[config.mk]
export PLATFORM = asap7
export DESIGN_NAME = bht_ctrl
export DESIGN_NICKNAME = d
export VERILOG_FILES = /design/src/rtl/bht_ctrl.sv
export SDC_FILE = /design/constraint.sdc
export NUM_CORES = 1
export LEC_CHECK = 0
export BUFFER_PORTS_ARGS = -buffer_cell BUFx2_ASAP7_75t_R
export CORE_MARGIN = 2
export CORE_UTILIZATION = 50
export CORNER = WC
export DETAILED_ROUTE_END_ITERATION = 12
export PLACE_DENSITY = 0.78
export SLEW_MARGIN = 25
export SYNTH_ARGS = -nofsm -noshare
export SYNTH_HDL_FRONTEND = slang
export SYNTH_SLANG_ARGS = --single-unit
[constraint.sdc]
# times in ps, capacitances in fF
create_clock -name clk -period 480 [get_ports clk]
set_input_delay 48 -clock clk [delete_from_list [all_inputs] [get_ports clk]]
set_output_delay 48 -clock clk [all_outputs]
set_load 1 [all_outputs]
[src/rtl/bht_ctrl.sv]
// bht_ctrl: arbitrates the shared BHT/BTB index port between fetch lookups
// and queued resolved-branch updates, and raises a registered redirect.
module bht_ctrl #(
  parameter int QDEPTH  = 4,
  parameter int AGE_MAX = 8
) (
  input  logic        clk,
  input  logic        rst,
  input  logic        f_req,
  input  logic [31:0] f_pc,
  output logic        f_gnt,
  output logic        f_taken,
  output logic [31:0] f_target,
  input  logic        r_valid,
  input  logic [31:0] r_pc,
  input  logic        r_taken,
  input  logic [31:0] r_target,
  input  logic        r_pred,
  input  logic [31:0] r_ptgt,
  output logic        r_ready,
  output logic        redirect,
  output logic [31:0] redirect_pc,
  output logic [15:0] mispred_cnt,
  output logic [3:0]  bht_ind,
  output logic [31:0] bht_bta,
  output logic        bht_val,
  output logic        bht_br,
  input  logic        bht_taken,
  input  logic [31:0] bht_btp
);

  localparam int PW = $clog2(QDEPTH);
  localparam int AW = $clog2(AGE_MAX + 1);
  localparam logic [PW:0]   CNT_FULL = (PW+1)'(QDEPTH);
  localparam logic [PW:0]   CNT_ONE  = (PW+1)'(1);
  localparam logic [PW-1:0] PTR_ONE  = PW'(1);
  localparam logic [AW-1:0] AGE_LIM  = AW'(AGE_MAX);
  localparam logic [AW-1:0] AGE_ONE  = AW'(1);

  typedef struct packed {
    logic [3:0]  idx;
    logic        taken;
    logic [31:0] tgt;
  } upd_t;

  upd_t          mem_q [QDEPTH];
  logic [PW-1:0] wr_q, wr_d;
  logic [PW-1:0] rd_q, rd_d;
  logic [PW:0]   cnt_q, cnt_d;
  logic [AW-1:0] age_q, age_d;
  logic          red_q, red_d;
  logic [31:0]   rpc_q, rpc_d;
  logic [15:0]   mcnt_q, mcnt_d;

  logic empty;
  logic full;
  logic force_upd;
  logic upd_slot;
  logic push;
  logic pop;
  logic mispred;
  upd_t head;
  upd_t entry;

  assign empty     = (cnt_q == '0);
  assign full      = (cnt_q == CNT_FULL);
  assign head      = mem_q[rd_q];
  assign force_upd = !empty && (full || (age_q >= AGE_LIM));
  assign upd_slot  = !empty && (force_upd || !f_req);
  assign push      = r_valid && !full;
  assign pop       = upd_slot;

  assign mispred = (r_taken != r_pred)
                || (r_taken && r_pred && (r_target != r_ptgt));

  assign entry.idx   = r_pc[5:2];
  assign entry.taken = r_taken;
  assign entry.tgt   = r_target;

  assign r_ready  = !full;
  assign f_gnt    = f_req && !upd_slot;
  assign f_taken  = bht_taken && f_gnt;
  assign f_target = f_gnt ? bht_btp : 32'd0;

  assign bht_br  = upd_slot;
  assign bht_ind = upd_slot ? head.idx : f_pc[5:2];
  assign bht_val = upd_slot && head.taken;
  assign bht_bta = upd_slot ? head.tgt : 32'd0;

  assign redirect    = red_q;
  assign redirect_pc = rpc_q;
  assign mispred_cnt = mcnt_q;

  always_comb begin
    wr_d   = wr_q;
    rd_d   = rd_q;
    cnt_d  = cnt_q;
    age_d  = age_q;
    red_d  = 1'b0;
    rpc_d  = rpc_q;
    mcnt_d = mcnt_q;
    if (push) wr_d = wr_q + PTR_ONE;
    if (pop)  rd_d = rd_q + PTR_ONE;
    unique case (1'b1)
      push && !pop: cnt_d = cnt_q + CNT_ONE;
      pop && !push: cnt_d = cnt_q - CNT_ONE;
      default: ;
    endcase
    // Age belongs to whichever entry sits at the head next cycle
    if (empty || pop) begin
      age_d = '0;
    end else if (age_q != AGE_LIM) begin
      age_d = age_q + AGE_ONE;
    end
    if (push && mispred) begin
      red_d = 1'b1;
      rpc_d = r_taken ? r_target : r_pc + 32'd4;
      if (mcnt_q != 16'hFFFF) mcnt_d = mcnt_q + 16'd1;
    end
  end

  always_ff @(posedge clk) begin
    if (push) mem_q[wr_q] <= entry;
  end

  always_ff @(posedge clk) begin
    if (rst) begin
      wr_q   <= '0;
      rd_q   <= '0;
      cnt_q  <= '0;
      age_q  <= '0;
      red_q  <= 1'b0;
      rpc_q  <= 32'd0;
      mcnt_q <= 16'd0;
    end else begin
      wr_q   <= wr_d;
      rd_q   <= rd_d;
      cnt_q  <= cnt_d;
      age_q  <= age_d;
      red_q  <= red_d;
      rpc_q  <= rpc_d;
      mcnt_q <= mcnt_d;
    end
  end

endmodule
Word-level counts from Yosys, hierarchy flattened
Memories as Yosys holds them, arrays and structs flattened. A register that Yosys moved wholly into a read port is not among the register bits.
Index checks and enable logic that the tools add are counted.
{ "totals": {"ff_bits": 60, "in_bits": 167, "word_cells": 55, "mem_bits_rw": 148, "n_memories": 1, "output_inout_bits": 122} }
{ "mem_list": {"columns": ["memory", "words", "word_bits", "read_ports", "rd_clocked_by_memory_dff", "write_ports", "line", "source"], "rows": [
  ["mem_q", 4, 37, 1, 1, 1, "46", "upd_t mem_q [QDEPTH];"]
]} }
{ "classes": {"add_sub_neg": 7, "n_eq_ne": 5, "magnitude_cmp": 1, "reduce_logical": 24, "mux": 10} }
{ "ops": {"columns": ["op", "n"], "rows": [
  ["32-bit two-way mux", 3],
  ["32-bit by 3-bit adder with 32-bit output, second input constant", 1],
  ["32-bit inequality test", 1],
  ["16-bit by 1-bit adder with 16-bit output, second input constant", 1],
  ["16-bit inequality test, second input constant", 1],
  ["1-bit logical AND", 11],
  ["3-bit one-hot mux with 2 select lines", 1],
  ["1-bit logical NOT", 5],
  ["2-bit by 1-bit adder with 2-bit output, second input constant", 2],
  ["4-bit by 1-bit adder with 4-bit output, second input constant", 1],
  ["4-bit greater-or-equal comparator, second input constant", 1],
  ["1-bit logical OR", 4],
  ["2-bit two-way mux", 2],
  ["4-bit two-way mux", 1],
  ["4-bit inequality test, second input constant", 1],
  ["3-bit by 1-bit adder with 3-bit output, second input constant", 1],
  ["3-bit equality test, second input constant", 1],
  ["3-bit logical NOT", 1],
  ["1-bit two-way mux", 3],
  ["3-bit by 1-bit subtractor with 3-bit output, second input constant", 1],
  ["2-bit AND reduction", 1],
  ["2-bit nonzero test", 1],
  ["2-bit OR reduction", 1],
  ["1-bit inequality test", 1]
]} }

Logic depth before layout (Yosys ltp)
Gate-level depths: netlist (run 1).
{ "depth": {"ltp_word": 8, "ltp_mapped": 11, "mapped_depth_nobuf": 7} }

Least setup slack after synthesis (run 1)
No wires, ideal clock.
{ "synth_path": {"path_type": "register to register", "start": "register mcnt_q[1], in the netlist mispred_cnt[1]", "end": "register mcnt_q[3], in the netlist mispred_cnt[3]", "path_buffers": 1, "stages_incl_launch_ff": 9, "arrival_time_ps": 536.6, "setup_slack_ps": -64.5, "cell_sequence": "DFFHQNx1 OR3x2 OR5x2 OR5x2 NOR2x2 OR2x2 OAI21x1 OA211x2 BUFx6f"} }
{ "synth_between": {"elab_chain_cells": 2, "elab_cells_between_ends": 3, "classes_between": "1 x add/sub; 1 x eq/ne; 1 x reduce/logical"} }
{ "synth_lines": {"columns": ["item", "line", "source"], "rows": [
  ["start: declaration", "53", "logic [15:0] mcnt_q, mcnt_d;"],
  ["start signal: assignment", "142", "mcnt_q <= mcnt_d;"],
  ["parallel branches: the longest is 2 deep, another holds 16-bit by 1-bit adder with 16-bit output", null, null]
]} }
Parallel ways; which one is timed is not known.
A chain may end at the register's enable or synchronous reset.

Final worst setup path (run 1)
{ "layout_path": {"start": "register cnt_q[0]", "end": "output port bht_bta[27]"} }
{ "layout_between": {"elab_chain_cells": 6, "elab_cells_between_ends": 8, "classes_between": "1 x eq/ne; 1 x mux; 6 x reduce/logical"} }
{ "layout_lines": {"columns": ["item", "line", "source"], "rows": [
  ["start: declaration", "49", "logic [PW:0] cnt_q, cnt_d;"],
  ["start signal: assignment", "138", "cnt_q <= cnt_d;"],
  ["3-bit equality test or 3-bit logical NOT (tied branches)", "66, 65", null],
  ["1-bit logical OR or 1-bit logical NOT (tied branches)", "68, 69", null],
  ["1-bit logical AND", "68", "assign force_upd = !empty && (full || (age_q >= AGE_LIM));"],
  ["1-bit logical OR", "69", "assign upd_slot = !empty && (force_upd || !f_req);"],
  ["1-bit logical AND *", "69", null],
  ["32-bit two-way mux *", "88", "assign bht_bta = upd_slot ? head.tgt : 32'd0;"],
  ["end: declaration", "25", "output logic [31:0] bht_bta,"]
]} }
Every way passes the cells marked *; elsewhere a longest branch is shown, timed or not.

==> results of run 1 <==
## how the worst max path moves through the flow
stage / start / to / slack [ps] / cells after the start
final: cnt_q[0] / bht_bta[27] / -69 / 8
after global routing: cnt_q[0] / bht_bta[16] / -85 / 8
after CTS: cnt_q[0] / bht_bta[1] / -65 / 8
after detailed placement: r_target[15] / redirect_pc[14] / -49 / 9
after global placement: r_target[15] / redirect_pc[17] / -47 / 9
after floorplan: mispred_cnt[1] / mispred_cnt[3] / -58 / 8
## tightest hold or removal path: stages
cell and delay [ps]:
BUFx2 23, BUFx2 33, BUFx2 35, AO21x1 32
## registers in the layout (all words and copies together), names as in the netlist, named ones only
register	count
rd_q	2
redirect	1
age_q	4
cnt_q	3
wr_q	2
redirect_pc	32
mem_q	148
mispred_cnt	16
## power by group through the flow
| stage | Clock (mW) | Combinational [mW] | Sequential [mW] |
|---|---|---|---|
| detailed placement | 0 | 0.420 | 0.690 |
| global route | 0.337 | 0.469 | 0.684 |
| floorplan | 0 | 0.343 | 0.683 |
| global placement | 0 | 0.416 | 0.688 |
| finish | 0.322 | 0.445 | 0.678 |
| CTS | 0.322 | 0.438 | 0.678 |
## cells by family after synthesis
family,after synthesis
simple gates,404
buf+inv,264
flops,210
xor+xnor,49
compound gates,405
## per-stage QoR
step           hold WS (ps)  total power, mW   util  setup TNS, ps
2_1_floorplan          60.7             1.03      -           -569
3_3_place_gp           82.6             1.10  0.578          -1357
3_5_place_dp           83.2             1.11  0.578          -1434
4_1_cts               0.878             1.44  0.616          -4267
5_1_grt               0.860             1.49  0.622          -5415
6_report               5.17             1.45  0.622          -4182
## cell usage after synthesis, drive strengths merged
cell,n,area [um2]
AND2,21,1.84
AND3,75,6.58
AND4,8,0.816
AND5,6,0.875
AO21,196,17.1
AO22,1,0.131
AO221,3,0.437
AO31,1,0.233
AOI21,12,1.40
AOI211,2,0.350
AOI221,1,0.204
BUF,118,9.32
DFFHQN,210,61.2
INV,146,6.40
NAND2,88,7.81
NOR2,163,14.4
OA21,65,6.63
OA211,106,12.4
OA31,1,0.219
OAI21,17,1.98
OR2,7,0.671
OR3,23,2.03
OR4,10,1.04
OR5,3,0.379
XNOR2,13,2.08
XOR2,36,5.77
## layout make-up
class                           instances  area share
Clock buffer                           42      0.0300
Clock inverter                          2     0.00198
Inverter                              146      0.0327
Multi-Input combinational cell        858       0.431
Sequential cell                       210       0.309
Tap cell                              132      0.0194
Timing Repair Buffer                  426       0.176
Timing Repair inverter                  1    0.000294
## cell usage in the layout (no fill, tap or decap), types with 3 or more instances in the layout
| cell type | count |
|---|---|
| AND3x1 | 73 |
| BUFx8 | 25 |
| BUFx5 | 6 |
| INVx2 | 5 |
| AND4x1 | 8 |
| XOR2x2 | 36 |
| OA21x2 | 65 |
| NAND2x2 | 3 |
| AND2x2 | 20 |
| OA211x2 | 106 |
| OR2x2 | 5 |
| BUFx4 | 3 |
| BUFx2 | 330 |
| XNOR2x2 | 13 |
| AOI21x1 | 12 |
| AO221x1 | 3 |
| BUFx12f | 7 |
| AND5x1 | 5 |
| BUFx4f | 5 |
| INVx1 | 141 |
| OAI21x1 | 17 |
| AO21x1 | 195 |
| OR3x1 | 22 |
| NAND2x1 | 85 |
| DFFHQNx1 | 208 |
| NOR2x1 | 161 |
| BUFx3 | 78 |
| OR4x1 | 9 |
| BUFx6f | 12 |
## layer usage
metal / global-route usage / wire (um)
M4: 0.0600 / 757
M6: 0 / 0
M2: 0.233 / 1520
M7: 0 / 0
M3: 0.185 / 1860
M5: 0.0355 / 251
## what timing repair did
item                                    in CTS  in global routing
cloned                                       3                  0
pin swaps                                   10                  2
endpoints found under the setup margin      82                 86
resized for setup                           56                 57
endpoints found under the hold margin      160                  6
hold buffers                                48                  4
setup buffers                               10                  2
==> summary.md, run 1 <==
| Metric | Value |
|---|---|
| Placed instance area | roughly 180 um2 |
| Hold path startpoint | r_target[29] |
| VDD IR-drop max | roughly 2700 uV |
| Period utilization | 1.14 |
| Die X | approximately 22 um |
| Worst-path fanout max | 12 |
| Slew @ Worst Pin | 184 ps |
| Chip height | 22.0 um |
| Setup ws final | -69.1 ps |
| Vias | 12900 |
| Setup violators final | slightly above 80 |
| Crit start category | flip-flop |
| Compound-gate portion of the synthesized area | 0.253 |
| Final net count | 1837 |
| Adder-Cell Fraction of Synth Area | 0 |
| Via count of the first global-routing pass | 11700 |
| CP dominant cell by count | BUFx3 |
| Clk buf depth | 3 |
| Skew-Pair Late Insertion Delay | 144 ps |
| Dpl hpwl | 3320 um |
| RePlAce Congestion | 0.604 |
| Starting Density | 0.508 |
| DR vias/cell | around 7.1 |
| Crit path buf inv count | 4 |
| CTS Sinks | 210 |
| Worst Skew | 12.7 ps |
| Multi-input gate area | 85.7 um2 |
| CTS tree | built |
| Comb pwr share | 0.308 |
| Int Pwr | 1.04 mW |
| Clock edge transition at the registers on the reported setup and hold paths | approximately 23 ps |
| Crit-path cells | BUFx3, NAND2x2, AND2x2, AO21x2, INVx5, BUFx12f, OA21x2, BUFx3 |
| Failing checks | setup timing |
| XOR/XNOR Fraction of Synth Area | 0.0484 |
| Fillers | 1629 |
| PortBufs | between 200 and 300 |
| Number of CTS-inserted buffers | 27 |
| Area occupied by registers | 61.3 um2 |
| Synth Instances | 1332 |
| Crit. End Element | output pin |
| Post-DR wirelength/cell | 2.42 um |
| Share of cells above drive strength 1 | 0.440 |
| IO Pins | 289 |
| # rows | 66 |
| Power Density | 7280 mW/mm2 |
| Hold Path End | mem_q[3][29] |
| Synth Cell Area | 162 um2 |
| Worst hold path cell count | 4 |
| GRT overflow | 0 |
| Ant. Diodes | 0 |
| Worst Reg-to-Reg Cells | 8 |
| Maxcap violations | 0 |
| Final cell count without fillers | 1817 |
| Drc violations | 0 |
| H-tree levels | 1 |
| Die footprint | around 480 um2 |
| Library cells used by synthesis | 38 |
| Worst path slowest cell | DFFHQNx1 |
| Synth Register Bits | 210 |
| Unrepaired setup endpoints after global routing | true |
| Leak | 2510 nW |
| Simple-gate share of the synthesized area | 0.224 |
| Core area | 319 um2 |
| Initial DRC count | between 300 and 400 |
| Max Freq | 1820 MHz |
| Root Driver | BUFx4 |
| All-Layer GR Usage | 0.104 |
| Avg Inst Size Synth | about 0.12 um2 |
| Slew margin rel. | 0.425 |
| Min-delay worst type | in -> reg |
| Crit-path max cell delay | 83 ps |
| Final Hold Fails | 0 |
| Worst setup path class | reg -> out |
| Synthesis-to-finish area growth | 22.3% |
| Run status | complete, but fails checks |
| Reg-to-Reg End | mispred_cnt[6] |
| Switching Power | 0.403 mW |
| WL final | about 4400 um |
| Synth Warn # | 1 |
| R2r startpoint | mispred_cnt[0] |
| Final antenna-violating net count | 0 |
| Flop2flop setup slack | -28 ps |
| Sequential area share after synthesis | 0.377 |
| Clk pwr share | 0.223 |
| DRT Pass-1 Iters | 4 |
| Data required, critical path | 432 ps |
| Minimum clock period | 549 ps |
| Largest family of logic cells by synthesized area | compound AO/OA/AOI/OAI gates |
| Critical path arrival | 501 ps |
| Seq pwr share | 0.469 |
| Slew Limit Fails | 0 |
| Global-route wire length before repair | 6420 um |
| Placed cells | between 1500 and 2000 |
| CP delay by family, top | buffers and inverters |
| Post-Place Setup Slack | -49.4 ps |
| Finished layout cell area | approximately 200 um2 |
| Syn nets | between 1000 and 1500 |
| Largest net degree at the start of global routing | 57 |
| Sw Ratio | 0.278 |
Power figures use the tool's default switching activity.
==> inputs of run 2 (changes only) <==
BUFFER_PORTS_ARGS = unset   (was -buffer_cell BUFx2_ASAP7_75t_R)
CORE_UTILIZATION = 55   (was 50)
DONT_BUFFER_PORTS = 1   (was unset)
MAX_ROUTING_LAYER = M5   (was unset)
PLACE_DENSITY = 0.76   (was 0.78)
==> run 2 against run 1 <==
The flow still finishes with violations (setup timing); worst setup slack improved by 17 ps; first-iteration DRC count down 0.96%; via count down 1.1%; flip-flop and latch count unchanged; cell count fell by 8.0%; hold slack better by 2.3 ps; maximum frequency rose by 3.2%; non-clock buffer count shrank 144; highest routed layer unchanged; register-to-register slack is essentially flat; sequential share of layout area is 1.6 points higher; critical path depth shrank 2; combinational power decreased by 5.8%.
==> summary.md, run 2 (synthesis results as in run 1) <==
| Metric | Value |
|---|---|
| Power Density | slightly below 8000 mW/mm2 |
| Crit start category | flip-flop |
| VDD IR-drop max | 3530 uV |
| Largest Register | mem_q |
| GRT overflow | 0 |
| Chip height | between 20 and 25 um |
| Data required, critical path | 432 ps |
| Minimum clock period | 532 ps |
| Sw Ratio | 0.272 |
| Multi-input gate area | 85.8 um2 |
| PortBufs | 0 |
| Final Hold Fails | 0 |
| Clk buf depth | 3 |
| Share of cells above drive strength 1 | 0.390 |
| Min-delay worst type | in -> reg |
| Fillers | around 1500 |
| Hold Path End | mem_q[1][4] |
| Die footprint | 449 um2 |
| Number of CTS-inserted buffers | 27 |
| Comb pwr share | 0.286 |
| Maxcap violations | 0 |
| Clk pwr share | 0.250 |
| Slew @ Worst Pin | roughly 200 ps |
| Drc violations | 0 |
| Dpl hpwl | roughly 3000 um |
| Commonest cells after routing, fill and taps aside | 243 x BUFx2, 208 x DFFHQNx1, 195 x AO21x1 |
| Max FFs per register | ~150 |
| Final cell count without fillers | 1671 |
| Placed instance area | between 150 and 200 um2 |
| Seq pwr share | 0.464 |
| Hold path startpoint | r_target[4] |
| Worst hold path cell count | 4 |
| H-tree levels | 1 |
| Reg-to-Reg End | mispred_cnt[7] |
| Leak | 2290 nW |
| Final net count | 1693 |
| Critical path arrival | about 480 ps |
| All-Layer GR Usage | 0.150 |
| Skew-Pair Late Insertion Delay | 145 ps |
| IO Pins | 289 |
| Finished layout cell area | approximately 190 um2 |
| DR vias/cell | 7.64 |
| Slew margin rel. | 0.375 |
| Starting Density | 0.557 |
| Crit. Startpoint | age_q[3] |
| Worst Reg-to-Reg Cells | 8 |
| Post-DR wirelength/cell | around 2.8 um |
| DRT Pass-1 Iters | 4 |
| Vias | 12800 |
| Placed cells | 1401 |
| Ant. Diodes | 0 |
| Setup ws final | -51.9 ps |
| WL final | 4610 um |
| Commonest non-fill, non-tap cell in the layout | BUFx2 |
| Switching Power | approximately 0.4 mW |
| Slew Limit Fails | 0 |
| CTS Sinks | 210 |
| Largest net degree at the start of global routing | 55 |
| Via count of the first global-routing pass | approximately 11000 |
| RePlAce Congestion | 0.635 |
| Setup violators final | 84 |
| Final antenna-violating net count | 0 |
| Core area | approximately 290 um2 |
| # rows | 63 |
| R2r startpoint | mispred_cnt[1] |
| Crit. End Element | output pin |
| Run status | complete, but fails checks |
| Failing checks | setup timing |
| Die X | 21.2 um |
| Global-route wire length before repair | 6520 um |
| Max Freq | 1880 MHz |
| CTS tree | built |
| Worst setup path class | reg -> out |
| Area occupied by registers | 61.3 um2 |
| Worst-path fanout max | 18 |
| Worst Skew | 13.1 ps |
| Int Pwr | 1.06 mW |
| Flop2flop setup slack | -28 ps |
| Period utilization | 1.11 |
| Synthesis-to-finish area growth | 16.4% |
| Root Driver | BUFx4 |
| Unrepaired setup endpoints after global routing | true |
| Initial DRC count | about 300 |
| Clock edge transition at the registers on the reported setup and hold paths | approximately 24 ps |
## run 2: changes by cell type in the layout (fill, tap and decap cells not counted), moves of 3 or more
| cell | delta |
|---|---|
| BUFx2 | -87 |
| BUFx3 | -64 |
| BUFx10 | +6 |
| BUFx4f | +4 |
| BUFx5 | -4 |
| BUFx8 | +3 |
## run 2: what timing repair did
| action | 4_1_cts | 5_1_grt |
|---|---|---|
| pin swaps | 7 | 11 |
| setup endpoints to repair | 82 | 152 |
| setup buffers | 11 | 12 |
| hold buffers | 171 | 19 |
| cloned | 6 | 3 |
| hold endpoints to repair | 198 | 33 |
| resized for setup | 40 | 16 |
## run 2: layout make-up
class                           count  area share
Multi-Input combinational cell    859       0.454
Timing Repair Buffer              282       0.129
Tap cell                          126      0.0195
Clock buffer                       46      0.0375
Clock inverter                      2    0.000772
Inverter                          146      0.0344
Sequential cell                   210       0.324
## run 2: power groups by stage
stage	clock network, mW	logic [mW]	registers [mW]
2_1_floorplan	0	0.343	0.683
3_3_place_gp	0	0.360	0.688
3_5_place_dp	0	0.365	0.690
4_1_cts	0.366	0.409	0.677
5_1_grt	0.381	0.440	0.684
6_report	0.365	0.419	0.678
## run 2: how the worst max path moves through the flow
stage | endpoint | slack [ps] | cells past startpoint
final | bht_bta[4] | -52 | 6
after global routing | bht_bta[1] | -68 | 7
after CTS | f_target[23] | -48 | 7
after detailed placement | redirect_pc[17] | -23 | 8
after global placement | redirect_pc[17] | -21 | 8
after floorplan | mispred_cnt[3] | -58 | 8
## run 2: critical path: stages (launching register included)
cell and delay (ps):
DFFHQNx1 84, AND2x2 46, AND2x2 32, AO21x2 47, INVx4 25, BUFx8 55
OA21x2 44
## run 2: metal layers
metal | global-route usage | up-vias | routed length, um
M1 | - | 4823 | -
M2 | 0.238 | 6688 | 1490
M3 | 0.218 | 996 | 2030
M4 | 0.0631 | 263 | 749
M5 | 0.0491 | 0 | 332
M6 | - | 0 | 0
M7 | - | - | 0
## run 2: metrics by stage
step	setup WS [ps]	hold slack [ps]	setup TNS [ps]	utilization	power (mW)
after floorplan	-58.2	60.7	-569	-	1.03
after detailed placement	-23.0	43.2	-423	0.559	1.05
after global placement	-21.4	42.6	-342	0.558	1.05
final	-51.9	7.49	-3130	0.649	1.46
after global routing	-68.3	0.0989	-4489	0.649	1.51
after CTS	-47.6	0.0410	-3094	0.638	1.45
